## config.mk

```make
export PLATFORM = asap7
export DESIGN_NAME = majority_sched
export DESIGN_NICKNAME = d
export VERILOG_FILES = /design/src/rtl/majority_pkg.sv /design/src/rtl/maj_accum.sv /design/src/rtl/majority_sched.sv
export SDC_FILE = /design/constraint.sdc
export NUM_CORES = 1
export LEC_CHECK = 0
export ABC_AREA = 1
export BUFFER_PORTS_ARGS = -buffer_cell BUFx2_ASAP7_75t_R
export CELL_PAD_IN_SITES_DETAIL_PLACEMENT = 0
export CELL_PAD_IN_SITES_GLOBAL_PLACEMENT = 2
export CORE_MARGIN = 1.2
export CORE_UTILIZATION = 39
export CORNER = BC
export DETAILED_ROUTE_END_ITERATION = 10
export PLACE_DENSITY_LB_ADDON = 0.08
export RECOVER_POWER = 50
export SETUP_SLACK_MARGIN = 50.0
export SKIP_LAST_GASP = 1
export SLEW_MARGIN = 15
export SYNTH_ARGS = -nofsm -noshare
export SYNTH_HDL_FRONTEND = slang
export SYNTH_SLANG_ARGS = --single-unit
```

## constraint.sdc

```tcl
# times in ps, capacitances in fF
create_clock -name clk -period 275 [get_ports clk]
set_input_delay 13.75 -clock clk [delete_from_list [all_inputs] [get_ports clk]]
set_output_delay 13.75 -clock clk [all_outputs]
set_load 5 [all_outputs]
```

## src/rtl/majority_pkg.sv

```systemverilog
// majority_pkg: FSM state type, tie rule and majority decision shared by majority_sched.
package majority_pkg;

  typedef enum logic [1:0] {
    IDLE    = 2'd0,
    GRANT   = 2'd1,
    COLLECT = 2'd2,
    REPORT  = 2'd3
  } state_t;

  localparam bit TIE_ONE   = 1'b1;
  localparam int MAJ_CNT_W = 16;

  // Doubling is done one bit wider than the counters so it can never wrap.
  function automatic logic majority(input logic [MAJ_CNT_W-1:0] ones,
                                    input logic [MAJ_CNT_W-1:0] samples);
    logic [MAJ_CNT_W:0] twice;
    logic [MAJ_CNT_W:0] total;
    twice = {ones, 1'b0};
    total = {1'b0, samples};
    return TIE_ONE ? (twice >= total) : (twice > total);
  endfunction

endpackage

```

## src/rtl/maj_accum.sv

```systemverilog
// maj_accum: window-length latch, sample/ones counters, last-sample detect and majority result.
module maj_accum
  import majority_pkg::*;
#(
  parameter int MAX_WIN = 255,
  parameter int CW      = $clog2(MAX_WIN + 1)
) (
  input  logic          clk,
  input  logic          rst,
  input  logic          clear_i,
  input  logic [CW-1:0] win_len_i,
  input  logic          accept_i,
  input  logic          bit_i,
  output logic          last_o,
  output logic          result_o
);

  localparam logic [CW-1:0] MAX_WIN_C = CW'(MAX_WIN);

  logic [CW-1:0] wlen_q, wlen_d;
  logic [CW-1:0] ones_q, ones_d;
  logic [CW-1:0] smp_q, smp_d;
  logic [CW-1:0] smp_inc;
  logic [CW-1:0] wlen_clip;

  // Saturation only exists when CW is wider than MAX_WIN needs.
  generate
    if (MAX_WIN < (2 ** CW) - 1) begin : g_sat
      assign wlen_clip = (win_len_i > MAX_WIN_C) ? MAX_WIN_C : win_len_i;
    end else begin : g_nosat
      assign wlen_clip = win_len_i;
    end
  endgenerate

  assign smp_inc = smp_q + CW'(1);

  always_comb begin
    wlen_d = wlen_q;
    ones_d = ones_q;
    smp_d  = smp_q;
    if (clear_i) begin
      wlen_d = (wlen_clip == '0) ? CW'(1) : wlen_clip;
      ones_d = '0;
      smp_d  = '0;
    end else if (accept_i) begin
      smp_d  = smp_inc;
      ones_d = ones_q + CW'(bit_i);
    end
  end

  assign last_o   = accept_i && (smp_inc == wlen_q);
  assign result_o = majority(MAJ_CNT_W'(ones_q), MAJ_CNT_W'(smp_q));

  always_ff @(posedge clk or negedge rst) begin
    if (!rst) begin
      wlen_q <= '0;
      ones_q <= '0;
      smp_q  <= '0;
    end else begin
      wlen_q <= wlen_d;
      ones_q <= ones_d;
      smp_q  <= smp_d;
    end
  end

endmodule

```

## src/rtl/majority_sched.sv

```systemverilog
// majority_sched: round-robin scheduler sharing one majority-vote engine among NREQ bit streams.
// Optional: define MAJ_TIMEOUT_EN to abandon a window after TIMEOUT cycles without a sample.
module majority_sched
  import majority_pkg::*;
#(
  parameter int NREQ    = 4,
  parameter int MAX_WIN = 255,
  parameter int CW      = $clog2(MAX_WIN + 1),
  parameter int TIMEOUT = 64
) (
  input  logic            clk,
  input  logic            rst,
  input  logic [NREQ-1:0] req,
  input  logic [NREQ-1:0] bit_in,
  input  logic [NREQ-1:0] bit_vld,
  input  logic [CW-1:0]   win_len,
  output logic [NREQ-1:0] gnt,
  output logic            busy,
  output logic            done,
  output logic            result,
  output logic [NREQ-1:0] done_id,
  output logic            abort
);

  localparam int IW = $clog2(NREQ);

  state_t          state_q, state_d;
  logic [NREQ-1:0] gnt_q, gnt_d;
  logic [NREQ-1:0] done_id_q, done_id_d;
  logic [IW-1:0]   gidx_q, gidx_d;
  logic [IW-1:0]   rr_q, rr_d;
  logic            busy_q, busy_d;
  logic            done_q, done_d;
  logic            result_q, result_d;
  logic            abort_q, abort_d;

  logic [IW-1:0]   gidx_next;
  logic [IW-1:0]   pick_idx;
  logic            pick_vld;
  logic [IW:0]     arb_sum;
  logic [IW-1:0]   arb_idx;
  logic            accept;
  logic            acc_last;
  logic            acc_result;
  logic            timeout_hit;

  assign accept    = (state_q == COLLECT) && bit_vld[gidx_q];
  assign gidx_next = (gidx_q == IW'(NREQ - 1)) ? '0 : gidx_q + IW'(1);

  // Walk from the farthest offset down so the nearest requester at/after rr_q wins.
  always_comb begin
    pick_vld = 1'b0;
    pick_idx = '0;
    arb_sum  = '0;
    arb_idx  = '0;
    for (int i = NREQ - 1; i >= 0; i--) begin
      arb_sum = {1'b0, rr_q} + (IW + 1)'(i);
      arb_idx = (arb_sum >= (IW + 1)'(NREQ)) ? IW'(arb_sum - (IW + 1)'(NREQ)) : IW'(arb_sum);
      if (req[arb_idx]) begin
        pick_vld = 1'b1;
        pick_idx = arb_idx;
      end
    end
  end

  maj_accum #(
    .MAX_WIN (MAX_WIN),
    .CW      (CW)
  ) u_accum (
    .clk       (clk),
    .rst       (rst),
    .clear_i   (state_q == GRANT),
    .win_len_i (win_len),
    .accept_i  (accept),
    .bit_i     (bit_in[gidx_q]),
    .last_o    (acc_last),
    .result_o  (acc_result)
  );

`ifdef MAJ_TIMEOUT_EN
  localparam int TW = $clog2(TIMEOUT + 1);

  logic [TW-1:0] idle_q, idle_d;

  always_comb begin
    idle_d = idle_q;
    if ((state_q != COLLECT) || accept) begin
      idle_d = '0;
    end else begin
      idle_d = idle_q + TW'(1);
    end
  end

  assign timeout_hit = (state_q == COLLECT) && !accept && (idle_q == TW'(TIMEOUT - 1));

  always_ff @(posedge clk or negedge rst) begin
    if (!rst) begin
      idle_q <= '0;
    end else begin
      idle_q <= idle_d;
    end
  end
`else
  // Watchdog compiled out: constant low for any legal TIMEOUT.
  assign timeout_hit = (TIMEOUT < 0);
`endif

  always_comb begin
    state_d   = state_q;
    gnt_d     = gnt_q;
    gidx_d    = gidx_q;
    rr_d      = rr_q;
    done_d    = 1'b0;
    abort_d   = 1'b0;
    result_d  = result_q;
    done_id_d = done_id_q;
    busy_d    = 1'b0;
    case (state_q)
      IDLE: begin
        if (pick_vld) begin
          gnt_d   = NREQ'(1) << pick_idx;
          gidx_d  = pick_idx;
          state_d = GRANT;
        end
      end
      GRANT: state_d = COLLECT;
      COLLECT: begin
        // Completion takes priority over a req drop in the same cycle.
        if (acc_last) begin
          state_d = REPORT;
        end else if (!req[gidx_q] || timeout_hit) begin
          abort_d = 1'b1;
          gnt_d   = '0;
          rr_d    = gidx_next;
          state_d = IDLE;
        end
      end
      REPORT: begin
        done_d    = 1'b1;
        result_d  = acc_result;
        done_id_d = gnt_q;
        gnt_d     = '0;
        rr_d      = gidx_next;
        state_d   = IDLE;
      end
      default: state_d = IDLE;
    endcase
    busy_d = (state_d == GRANT) || (state_d == COLLECT);
  end

  always_ff @(posedge clk or negedge rst) begin
    if (!rst) begin
      state_q   <= IDLE;
      gnt_q     <= '0;
      gidx_q    <= '0;
      rr_q      <= '0;
      busy_q    <= 1'b0;
      done_q    <= 1'b0;
      result_q  <= 1'b0;
      done_id_q <= '0;
      abort_q   <= 1'b0;
    end else begin
      state_q   <= state_d;
      gnt_q     <= gnt_d;
      gidx_q    <= gidx_d;
      rr_q      <= rr_d;
      busy_q    <= busy_d;
      done_q    <= done_d;
      result_q  <= result_d;
      done_id_q <= done_id_d;
      abort_q   <= abort_d;
    end
  end

  assign gnt     = gnt_q;
  assign busy    = busy_q;
  assign done    = done_q;
  assign result  = result_q;
  assign done_id = done_id_q;
  assign abort   = abort_q;

endmodule

```

### Yosys cells after proc, flatten, opt, wreduce, memory -nomap -nowiden

Index checks and enable logic that the tools add are counted.

| storage, ports and cells | value |
|---|---|
| logic and storage cells | 101 |
| bits in registers | 42 |
| output and inout port bits | 12 |
| input port bits | 22 |

| operators by class | value |
|---|---|
| shifts and indexed selects | 1 |
| reductions and logical operators | 11 |
| order comparisons | 10 |
| equality and inequality tests | 10 |
| $add $sub $neg | 10 |
| multiplexer cells | 47 |

Operator list:

| operator | count |
|---|---|
| 8-bit 2-to-1 mux | 5 |
| 2-bit 2-to-1 mux | 14 |
| 2-bit by 3-bit less-than comparator with 1-bit output, second input constant | 5 |
| 1-bit 2-to-1 mux | 15 |
| 1-bit binary-select mux with 2-bit select | 7 |
| 4-bit 2-to-1 mux | 3 |
| 4-bit case mux with 3 select lines | 1 |
| 3-bit >= comparator, second input constant | 3 |
| 9-bit by 8-bit >= comparator with 1-bit output | 1 |
| 8-bit by 1-bit adder with 8-bit output | 1 |
| 8-bit by 1-bit adder with 8-bit output, second input constant | 1 |
| 2-bit == test, second input constant | 4 |
| 8-bit == test | 1 |
| 8-bit logical NOT | 1 |
| 2-bit case mux with 4 select lines | 1 |
| 2-bit by 1-bit subtractor with 2-bit output, second input constant | 4 |
| 2-bit by 2-bit adder with 3-bit output, second input constant | 2 |
| 2-bit inequality test, second input constant | 3 |
| 2-bit by 1-bit == test with 1-bit output, second input constant | 2 |
| 2-bit case mux with 2 select lines | 1 |
| 4-bit AND reduction | 1 |
| 2-bit nonzero test | 2 |
| 1-bit by 2-bit << shifter with 4-bit output, first input constant | 1 |
| 2-bit by 1-bit adder with 3-bit output, second input constant | 1 |
| 8 further kinds | 9 |

### Logic depth before layout (Yosys ltp)

Gate-level depths: netlist (run 1).

| logic depth | value |
|---|---|
| depth in word-level cells | 13 |
| gate-level depth with buffers | 12 |
| mapped depth without buffers | 11 |

### Cells and area by module

Synthesis (run 1) repeated with hierarchy kept, for this count alone.

| unflattened totals | value |
|---|---|
| cells, all modules | 334 |
| area total of the unflattened synthesis | 43.944 µm² |

Modules (own cells, without submodules):

| module | area an instance (µm²) | seq. area each (µm²) | instances | cells an instance |
|---|---|---|---|---|
| maj_accum | 23.255 | 9.098 | 1 | 169 |
| majority_sched | 20.689 | 6.823 | 1 | 165 |

### Worst setup path after synthesis (run 1)

No wires, ideal clock.

| timing path | value |
|---|---|
| path kind | register to register |
| from | register u_accum.smp_q[0] |
| to | register gnt_q[0], in the netlist gnt[0] |
| data arrival time | 206.3 ps |
| path slack | 53.5 ps |
| clock period less this slack | 221.5 ps |
| required time | 259.8 ps |
| stages on the path, launching flop included | 13 |
| setup time | 15.2 ps |
| path buffers | 1 |
| cells stage by stage | DFFASRHQNx1 > BUFx6f > NOR2x2 > NAND2x2 > NOR2x1 > NAND2x1 > AOI21x1 > NOR2x2 > NAND2x1 > NOR2x1 > AOI21x1 > NAND2x2 > OAI21x1 |

| on the way | value |
|---|---|
| word-level cells in the longest chain between the ends | 5 |

RTL lines:

| element | line | source |
|---|---|---|
| start, declared | maj_accum.sv:22 | `logic [CW-1:0] smp_q, smp_d;` |
| start signal, assigned | maj_accum.sv:62 | `smp_q <= smp_d;` |
| 8-bit by 1-bit adder with 8-bit output | maj_accum.sv:35 | `assign smp_inc = smp_q + CW'(1);` |
| 8-bit == test | maj_accum.sv:51 | `assign last_o = accept_i && (smp_inc == wlen_q);` |
| 1-bit logical AND | maj_accum.sv:51 |  |
| 2-bit inequality test (no source line) | n/a |  |
| 4-bit AND reduction (no source line) | n/a |  |
| end signal, assigned | majority_sched.sv:164 | `gnt_q <= gnt_d;` |
| end, declared | majority_sched.sv:28 | `logic [NREQ-1:0] gnt_q, gnt_d;` |

Every way passes these cells.
A chain may end at the register's enable or synchronous reset.

### Final worst setup path (run 1)

Ends and elaborated chain as after synthesis.

==> results of run 1 <==
-- power breakdown --
part           internal (W)  switching, W  total [W]  leakage, nW
Combinational      0.000381      0.000560   0.000941         21.6
Clock             0.0000326     0.0000855   0.000118        0.397
Sequential         0.000292     0.0000611   0.000353         4.53
-- layer usage --
layer  GRT usage (%)  vias to the layer above  share of wire [%]
M1                 -                     1286                  -
M2              16.3                     1700                 46
M3              12.3                      103                 47
M4              1.92                       14                5.6
M5              1.38                        0                1.7
M6                 0                        0                  0
M7                 0                        -                  0
-- sequential cells by signal, indices dropped and copies added, names as in the netlist --
signal	count
abort	1
u_accum.smp_q	8
done	1
u_accum.ones_q	8
done_id	4
result	1
rr_q	2
u_accum.wlen_q	8
busy	1
gidx_q	2
gnt	4
state_q	2
-- final cells by class --
class                           count  area, µm²  share of cell area (%)
Tap cell                           76       2.22                    4.15
Timing Repair Buffer               75       6.21                    11.6
Tie cell                           42       1.84                    3.44
Inverter                           62       2.74                    5.13
Sequential cell                    42       15.9                    29.8
Clock buffer                        5      0.365                   0.683
Multi-Input combinational cell    227       23.9                    44.7
Clock inverter                      3      0.248                   0.464
-- cells by family (layout without fill, tap and decap cells) --
logic type	after synthesis	in the layout	synth area share, %
DFF	42	42	36.8
other	1	42	0.101
and+or+nand+nor	129	129	29.0
xor gates and xnor gates	5	5	1.85
buffers and inverters	72	145	8.36
AOI/OAI and AO/OA	93	93	23.9
-- per-stage QoR --
| stage | power, W | instances | hold WS (ps) | worst slack [ps] | area, µm² |
|---|---|---|---|---|---|
| after floorplan | 0.00113 | 383 | -3.15 | 53.5 | 45.1 |
| after global placement | 0.00124 | 489 | 29.5 | 28.7 | 49.4 |
| after detailed placement | 0.00124 | 489 | 29.6 | 29.4 | 49.4 |
| final | 0.00141 | 532 | 1.10 | 41.7 | 53.4 |
| after global routing | 0.00148 | 532 | 3.62 | 34.2 | 53.4 |
| after CTS | 0.00142 | 532 | 4.27 | 43.1 | 53.3 |
-- worst max-delay path: stages (launching register included) --
cell and delay (ps):
DFFASRHQNx1 56, NOR2x2 23, NAND2x2 27, NOR2x2 16, NOR3x1 12, AOI21x1 12, NAND2x1 11, NOR2x1 13
AOI21x1 20, NAND2x2 14, OAI21x1 11
-- Yosys cell counts (all sizes together) (6+ instances only) --
library cell,n
DFFASRHQN,42
NOR2,53
AOI21,14
NAND2,41
AND3,6
NAND3,8
OAI21,30
OA21,6
AND2,9
INV,62
BUF,10
AO22,7
AO21,25
-- how the worst min path moves through the flow --
stage / startpoint / end / slack [ps]
4_1_cts: win_len[4] / u_accum.wlen_q[4] / 4
6_report: rst / u_accum.smp_q[5] / 1
3_5_place_dp: win_len[4] / u_accum.wlen_q[4] / 30
3_3_place_gp: win_len[0] / u_accum.wlen_q[0] / 29
5_1_grt: win_len[4] / u_accum.wlen_q[4] / 4
2_1_floorplan: rst / abort / -3
-- timing repair --
action | in CTS | in global routing
hold buffers | 18 | 0
gates cloned | 0 | 0
gates resized for setup | 5 | 1
pin swaps | 14 | 3
hold endpoints to repair | 35 | 0
setup buffers | 17 | 0
endpoints found under the setup margin | 15 | 10
==> flow_summary_export.csv, run 1 <==
group,metric,value,unit
outcome,status,"finished, final reports clean",
routing,totalWireLength,845,µm
run,drv_cap,0,
routing,route.m3.wl,396,µm
logic_synthesis,yosysTopAreaCell,"DFFASRHQNx1",
routing,ant_nets,0,
logic_synthesis,ys_top_cells_by_area,"DFFASRHQNx1 37%, NOR2x1 10%, OAI21x1 8.1%",
clocking,clk_latency,43,ps
routing,vias_per_cell,5.83,
logic_synthesis,netlist_instances,342,
grt,grt_max_degree,43,
floorplan,ios,34,
logic_synthesis,synth_cell_type_count,32,
place,gp_congestion,0.532,
final_layout,nNetsFinal,477,
routing,drt_iter0_drc,18,
critical_path,r2r_slack,42,ps
sta,skew,5.15,ps
logic_synthesis,yosysSeqAreaShare,36.8,%
critical_path,cp.arrival,261,ps
floorplan,fp.dieH,12.9,µm
floorplan,core,107,µm²
sta,worstMarginPinSlew,152,ps
floorplan,dieArea,167,µm²
critical_path,crit_start,"u_accum.smp_q[0]",
critical_path,end_kind,"register",
sta,final_hold_viol_count,0,
clocking,cts_sinks,42,
clocking,clkTransAtPathRegs,32,ps
final_layout,nFillCells,612,
clocking,tritoncts,"built",
clocking,clockRootBuffer,"BUFx2",
clocking,clk_path_buf_depth,2,
logic_synthesis,synth_top_area_share,36.8,%
logic_synthesis,syn_area,43.3,µm²
routing,m2Wirelength,386,µm
logic_synthesis,yosys_most_used_dff,"DFFASRHQNx1",
sta,max_freq,4290,MHz
sta,finalSetupViolCount,0,
floorplan,die_x,12.9,µm
logic_synthesis,async_flop_share,100,%
routing,drt-wirelength-per-cell,1.59,µm
power_and_ir_drop,ir_drop,7.43,mV
clocking,h-tree-depth,2,
sta,maxSlewHeadroom,52.7,%
critical_path,reg2reg_depth,10,
floorplan,start_util,40.2,%
grt,grt_pass1_vias,2884,
logic_synthesis,syn_avg_cell_area,0.126,µm²
power_and_ir_drop,p_leak,26.5,nW
critical_path,endpoint,"gnt[0]",
power_and_ir_drop,powerDensity,26400,nW/µm²
final_layout,final_cell_mix,"60 x INVx1, 57 x BUFx2, 48 x NOR2x1",
final_layout,final_layout_size_suffix_gt1_share,25.2,%
routing,wl_m4,47,µm
sta,rsz0062_at_grt,"yes",
critical_path,required,303,ps
floorplan,fp-row-count,38,
final_layout,finish.utilization,49.7,%
final_layout,num_antenna_cells,0,
sta,slew_viol_final,0,
routing,dr.pass1.iters,2,
critical_path,reg2reg_from,"u_accum.smp_q[0]",
routing,vias,3103,
critical_path,r2r-end,"gnt[0]",
sta,tns,0,ps
sta,period_minus_slack,233,ps
logic_synthesis,ys.warnings.count,1,
place,place.detailed.hpwl,655,µm
grt,grt_pass1_wl,1410,µm
logic_synthesis,ys_ff_latch,42,
final_layout,final_common_cell,"INVx1",
critical_path,start_kind,"register",
clocking,cts_buffers,5,
hold_path,hold_class,"in -> async",
critical_path,worstPathMaxFanout,6,
final_layout,area_delta_synth_final,23.4,%
place,io_buffer_count,33,
grt,grtUsageTotal,6.50,%
sta,period_share,84.8,%
critical_path,crit_type,"reg -> reg",
grt,overflow,0,
routing,drc_errors,0,
(Power assumes the default switching activity.)
==> inputs of run 2 (changes only) <==
Settings changed: ABC_AREA 1 to 0.
Clock period 275 ps to 220 ps, I/O delays scaled along.
==> run 2 against run 1 <==
Net effect:
- the run now ends with negative setup slack unresolved
- count of clock-buffer cells in the layout is the same
- register-to-register slack got worse by 65 ps
- sequential power rose by 34%
- synthesized cell count is 22% lower
- first-iteration DRC count rose to 2.9 times the previous value
- non-clock buffer count is 23 higher
- maximum frequency shrank 4.3%
- clock power increased by 32%
- sequential share of layout area increased by 2.2 points
- final cell count is 11% lower
- cell area is 6.8% lower
- power grew 22%
- critical path type unchanged
- critical endpoint is now gnt[2]
==> flow_summary_export.csv, run 2 <==
group,metric,value,unit
routing,drt-wirelength-per-cell,1.68,µm
logic_synthesis,async_flop_share,100,%
clocking,clkTransAtPathRegs,33,ps
logic_synthesis,syn_area,37.4,µm²
power_and_ir_drop,power_frac_comb,63.6,%
routing,drc_errors,0,
final_layout,finish.utilization,54.2,%
logic_synthesis,ys_top_cells_by_area,"DFFASRHQNx1 43%, AO21x1 6.3%, INVx1 4.7%",
sta,period_minus_slack,244,ps
sta,tns,-226,ps
sta,maxSlewHeadroom,55.0,%
routing,dr.pass1.iters,3,
routing,vias_per_cell,6.10,
power_and_ir_drop,switching_power,0.000731,W
logic_synthesis,synth_top_area_share,42.5,%
final_layout,nNetsFinal,422,
final_layout,area_delta_synth_final,32.9,%
power_and_ir_drop,p_clk_share,9.1,%
routing,totalWireLength,792,µm
power_and_ir_drop,sequentialPowerShare,27.4,%
final_layout,finalInstanceArea,49.7,µm²
logic_synthesis,synth_cell_type_count,38,
critical_path,crit_start,"u_accum.smp_q[4]",
logic_synthesis,ys_ff_latch,42,
routing,drt_iter0_drc,52,
logic_synthesis,yosys_most_used_dff,"DFFASRHQNx1",
critical_path,cp.arrival,273,ps
critical_path,crit_type,"reg -> reg",
floorplan,dieArea,149,µm²
grt,grt_pass1_vias,2716,
critical_path,reg2reg_from,"u_accum.smp_q[4]",
final_layout,regArea,15.9,µm²
logic_synthesis,yosysTopAreaCell,"DFFASRHQNx1",
outcome,status,"finished, violations left",
floorplan,fp.dieH,12.2,µm
logic_synthesis,syn_avg_cell_area,0.141,µm²
power_and_ir_drop,ir_drop,6.96,mV
floorplan,fp-row-count,35,
clocking,clk_latency,42,ps
grt,grtUsageTotal,6.59,%
final_layout,num_antenna_cells,0,
clocking,tritoncts,"built",
critical_path,worstPathMaxFanout,6,
place,gp_congestion,0.558,
final_layout,final_cell_mix,"54 x BUFx2, 42 x DFFASRHQNx1, 42 x TIEHIx1, 42 x BUFx3, 38 x INVx1",
grt,grt_max_degree,43,
floorplan,start_util,40.8,%
final_layout,final_layout_size_suffix_gt1_share,42.1,%
critical_path,start_kind,"register",
routing,vias,2872,
final_layout,largest_registers,"u_accum.ones_q x8, u_accum.smp_q x8, u_accum.wlen_q x8",
logic_synthesis,netlist_instances,266,
clocking,clockRootBuffer,"BUFx2",
sta,setup_ws,-23.7,ps
sta,skew,4.36,ps
logic_synthesis,ys.warnings.count,1,
power_and_ir_drop,p_int,0.000993,W
power_and_ir_drop,p_leak,28.1,nW
run,drv_cap,0,
place,placedCellCount,432,
grt,grt_pass1_wl,1280,µm
routing,ant_nets,0,
sta,rsz0062_at_grt,"yes",
critical_path,required,249,ps
final_layout,final_cells,471,
sta,worstMarginPinSlew,144,ps
clocking,h-tree-depth,2,
final_layout,multi_input_area,18.9,µm²
place,pre_cts_ws,-20.4,ps
place,io_buffer_count,33,
floorplan,die_x,12.2,µm
sta,period_share,111,%
outcome,violations,"negative setup slack",
critical_path,end_kind,"register",
sta,max_freq,4100,MHz
clocking,cts_sinks,42,
power_and_ir_drop,swShare,42.4,%
grt,overflow,0,
hold_path,hold_class,"in -> async",
place,place.detailed.hpwl,579,µm
floorplan,core,91.9,µm²
final_layout,nFillCells,517,
power_and_ir_drop,powerDensity,34700,nW/µm²
sta,finalSetupViolCount,12,
logic_synthesis,yosysSeqAreaShare,42.5,%
logic_synthesis,post-synth-top-count-cell,"DFFASRHQNx1",
floorplan,ios,34,
place,postPlaceCellArea,45.7,µm²
logic_synthesis,synth_common_cells,"42 x DFFASRHQNx1, 40 x INVx1, 27 x AO21x1",
final_layout,final_common_cell,"BUFx2",
clocking,cts_buffers,5,
sta,final_hold_viol_count,0,
clocking,clk_path_buf_depth,2,
sta,slew_viol_final,0,
[run 2: critical path, stage by stage (launching register included)]
cell and delay (ps):
DFFASRHQNx1 51, BUFx3 18, XOR2x2 23, XNOR2x2 24, OR4x1 24, OR5x1 34, BUFx6f 17, NAND3x2 15
AO32x2 22
[run 2: cell families (layout without fill, tap and decap cells)]
logic type,Yosys count,in the layout,share of synthesized area [%]
fa+ha+maj,3,3,1.05
other cells,1,42,0.117
xor+xnor,12,12,5.18
simple gates,80,80,20.8
flops,42,42,42.5
buf+inv,52,146,7.94
compound gates,76,76,22.4
[run 2: area by class of cell]
type	count	area share, %
clock buffers	5	0.733
clock inverters	3	1.03
inverters	40	3.58
multi-input cells	171	38.0
flip-flops and latches	42	32.0
well taps	70	4.10
tie cells	42	3.69
repair buffers	98	16.9
[run 2: stage by stage]
step / hold WS [ps] / total power (W)
4_1_cts: 1.64 / 0.00172
3_3_place_gp: 27.0 / 0.00149
5_1_grt: 0.397 / 0.00179
6_report: 2.70 / 0.00172
2_1_floorplan: -5.90 / 0.00127
3_5_place_dp: 27.0 / 0.00149
[run 2: what timing repair did]
action                                  4_1_cts  5_1_grt
pin swaps                                     5       21
resized for setup                            12        2
cloned                                        1        0
hold buffers                                 15        0
setup buffers                                12        3
endpoints found under the hold margin        50        0
endpoints found under the setup margin       27       28
[run 2: path summary, 6_finish.rpt]
kind	slack, ps	end	depth (start not counted)
worst max-delay path	-24	gnt[2]	8
worst min-delay path	3	u_accum.smp_q[5]	2
worst max register to register	-24	gnt[2]	8
worst min register to register	46	result	1
max in group asynchronous	187	gnt[3]	2
min in group clk	3	u_accum.wlen_q[7]	4
[run 2: power groups by stage]
stage	sequential, W	clock, W	combinational [W]
4_1_cts	0.000472	0.000159	0.00109
6_report	0.000472	0.000156	0.00110
3_3_place_gp	0.000480	0	0.00101
5_1_grt	0.000479	0.000168	0.00114
3_5_place_dp	0.000479	0	0.00101
2_1_floorplan	0.000494	0	0.000779
[run 2: per-layer routing]
metal | part of all wire [%] | wire (µm) | global-route usage [%]
M7 | 0 | 0 | 0
M3 | 50 | 393 | 13.2
M5 | 2.1 | 17 | 1.45
M4 | 5.2 | 41 | 1.73
M2 | 43 | 339 | 15.7
M6 | 0 | 0 | 0
==> inputs of run 3 (changes only) <==
Settings changed: CTS_BUF_LIST set to BUFx4_ASAP7_75t_R BUFx8_ASAP7_75t_R BUFx16f_ASAP7_75t_R, SYNTH_HIERARCHICAL set to 1, SYNTH_MINIMUM_KEEP_SIZE set to 0.
==> run 3 against run 2 <==
Net effect:
- the flow still finishes with violations (negative setup slack)
- setup slack lost 39 ps
- via count is 6.0% lower
- sequential power down 4.7%
- die area fell by 2.2%
- first-iteration DRC count grew 3.8%
- critical endpoint unchanged
- largest power group unchanged
==> flow_summary_export.csv, run 3 <==
group,metric,value,unit
floorplan,core,90.8,µm²
critical_path,end_kind,"register",
final_layout,final_common_cell,"BUFx2",
logic_synthesis,synth_top_area_share,43.7,%
routing,totalWireLength,673,µm
logic_synthesis,yosysSeqAreaShare,43.7,%
floorplan,ios,34,
routing,ant_nets,0,
logic_synthesis,async_flop_share,100,%
critical_path,crit_family,"compound AO/OA/AOI/OAI gates",
logic_synthesis,syn_avg_cell_area,0.142,µm²
sta,max_freq,3540,MHz
critical_path,start_kind,"register",
final_layout,nFillCells,520,
final_layout,regArea,15.9,µm²
sta,skew,2.69,ps
final_layout,final_cell_mix,"48 x BUFx2, 42 x DFFASRHQNx1, 42 x TIEHIx1",
logic_synthesis,post-synth-top-count-cell,"DFFASRHQNx1",
critical_path,cp.arrival,312,ps
power_and_ir_drop,ir_drop,8.52,mV
logic_synthesis,ys_ff_latch,42,
routing,dr.max_layer_used,"M5",
routing,vias_per_cell,5.87,
floorplan,fp.dieH,12.1,µm
floorplan,fp-row-count,35,
sta,period_share,128,%
sta,hold_ws,1.84,ps
place,place.detailed.hpwl,516,µm
final_layout,multi_input_area,18.1,µm²
outcome,status,"finished, violations left",
logic_synthesis,synth_cell_type_count,41,
clocking,cts_buffers,5,
critical_path,slowest_delay,59,ps
clocking,clk_latency,43,ps
logic_synthesis,yosysTopAreaCell,"DFFASRHQNx1",
clocking,clkTransAtPathRegs,20,ps
floorplan,die_x,12.1,µm
sta,finalSetupViolCount,22,
routing,wl_m4,42,µm
final_layout,nNetsFinal,411,
power_and_ir_drop,powerDensity,31900,nW/µm²
outcome,violations,"negative setup slack",
routing,drt_iter0_drc,54,
logic_synthesis,yosys_most_used_dff,"DFFASRHQNx1",
routing,vias,2701,
logic_synthesis,netlist_instances,256,
floorplan,dieArea,146,µm²
grt,grt_pass1_vias,2511,
place,io_buffer_count,33,
routing,drt-wirelength-per-cell,1.46,µm
place,gp_congestion,0.521,
sta,period_minus_slack,282,ps
clocking,h-tree-depth,2,
logic_synthesis,ys_top_cells_by_area,"DFFASRHQNx1 44%, AO21x1 5.8%, INVx1 3.6%",
critical_path,crit_buf_inv,2,
critical_path,crit_chain,"BUFx3 -> AND2x4 -> AO21x1 -> OA211x2 -> INVx3 -> AOI211x1 -> AND5x1 -> OA21x2 -> OR3x1 -> OA222x2 -> AND2x4 -> AO32x1",
clocking,clk_path_buf_depth,2,
final_layout,num_antenna_cells,0,
grt,grtUsageTotal,5.89,%
clocking,cts_sinks,42,
grt,grt_pass1_wl,1150,µm
sta,slew_viol_final,0,
place,postPlaceCellArea,45.6,µm²
final_layout,area_delta_synth_final,33.7,%
sta,worstMarginPinSlew,136,ps
run,drv_cap,0,
critical_path,worstPathMaxFanout,6,
hold_path,hold_class,"in -> reg",
sta,final_hold_viol_count,0,
critical_path,crit_type,"reg -> reg",
grt,grt_max_degree,43,
logic_synthesis,synth_common_cells,"42 x DFFASRHQNx1, 30 x INVx1, 24 x AO21x1",
final_layout,final_layout_size_suffix_gt1_share,42.8,%
critical_path,required,250,ps
routing,dr.pass1.iters,2,
final_layout,largest_registers,"u_accum/ones_q x8, u_accum/smp_q x8, u_accum/wlen_q x8",
logic_synthesis,syn_area,36.4,µm²
routing,route.m3.wl,324,µm
place,pre_cts_ws,-57.9,ps
critical_path,critPathSlowestCell,"DFFASRHQNx1",
logic_synthesis,ys.warnings.count,33,
grt,overflow,0,
final_layout,finalInstanceArea,48.7,µm²
power_and_ir_drop,p_leak,27.5,nW
clocking,clockRootBuffer,"BUFx4",
sta,setup_ws,-62.2,ps
critical_path,crit_top_cell,"AND2x4",
floorplan,start_util,40.1,%
sta,maxSlewHeadroom,57.5,%
routing,drc_errors,0,
routing,m2Wirelength,289,µm
sta,tns,-816,ps
clocking,tritoncts,"built",
sta,rsz0062_at_grt,"yes",
==> run 3: changes by cell type in the layout (fill, tap and decap cells not counted), moves of 4 or more <==
cell / delta
AND2x2: +7
BUFx4: +5
INVx1: -10
AND2x4: +4
OR2x2: +4
AO32x1: +4
OA21x2: -4
NAND2x1: -6
OA211x2: -5
AO32x2: -4
AO221x1: +4
BUFx2: -6
BUFx6f: +4
==> run 3: path summary, 6_finish.rpt <==
| check | slack (ps) | to | cells past startpoint | startpoint |
|---|---|---|---|---|
| max | -62 | gnt[2] | 12 | gidx_q[0] |
| min | 2 | u_accum/wlen_q[3] | 4 | win_len[3] |
| max reg2reg | -62 | gnt[2] | 12 | gidx_q[0] |
| min reg2reg | 46 | done_id[0] | 2 | gnt[0] |
| max in group asynchronous | 191 | u_accum/smp_q[5] | 2 | rst |
| min in group asynchronous | 4 | done_id[3] | 2 | rst |
==> run 3: power breakdown <==
part | switching [W] | internal, W
combinational | 0.000442 | 0.000493
sequential | 0.0000735 | 0.000376
clock | 0.000105 | 0.0000634
total | 0.000621 | 0.000933
==> run 3: metal layers <==
layer | up-vias | track usage [%]
M1 | 1089 | -
M2 | 1494 | 13.8
M3 | 103 | 11.7
M4 | 15 | 1.78
M5 | 0 | 1.39
M6 | 0 | 0
M7 | - | 0
==> run 3: worst min-delay path, stage by stage <==
cell and delay, ps:
BUFx2 10, BUFx2 13, AND2x2 13, AO21x1 12
==> run 3: what timing repair did <==
action	4_1_cts	5_1_grt
hold endpoints to repair	50	0
setup buffers	5	3
setup endpoints to repair	27	27
gates resized for setup	10	5
hold buffers	15	0
pin swaps	8	12
==> run 3: logic make-up after synthesis <==
group,after synthesis,synth area share (%)
fa+ha+maj,1,0.360
flops,42,43.7
xor+xnor,11,4.92
other cells,2,0.240
simple gates,84,21.6
buf+inv,46,7.17
compound gates,70,22.0
==> run 3: per-stage QoR <==
stage	util (%)	total power (W)	std cells
after floorplan	-	0.00113	296
after global placement	50.2	0.00135	429
after detailed placement	50.2	0.00135	429
after CTS	53.1	0.00155	457
after global routing	53.6	0.00161	460
final	53.6	0.00155	460
==> run 3: cell type report <==
class	count	area share, %
sequential	42	32.7
tie	42	3.77
timing repair buffer	98	17.4
clock buffer	5	1.05
inverter	34	3.32
multi-input combinational	166	37.1
tap	70	4.19
clock inverter	3	0.509
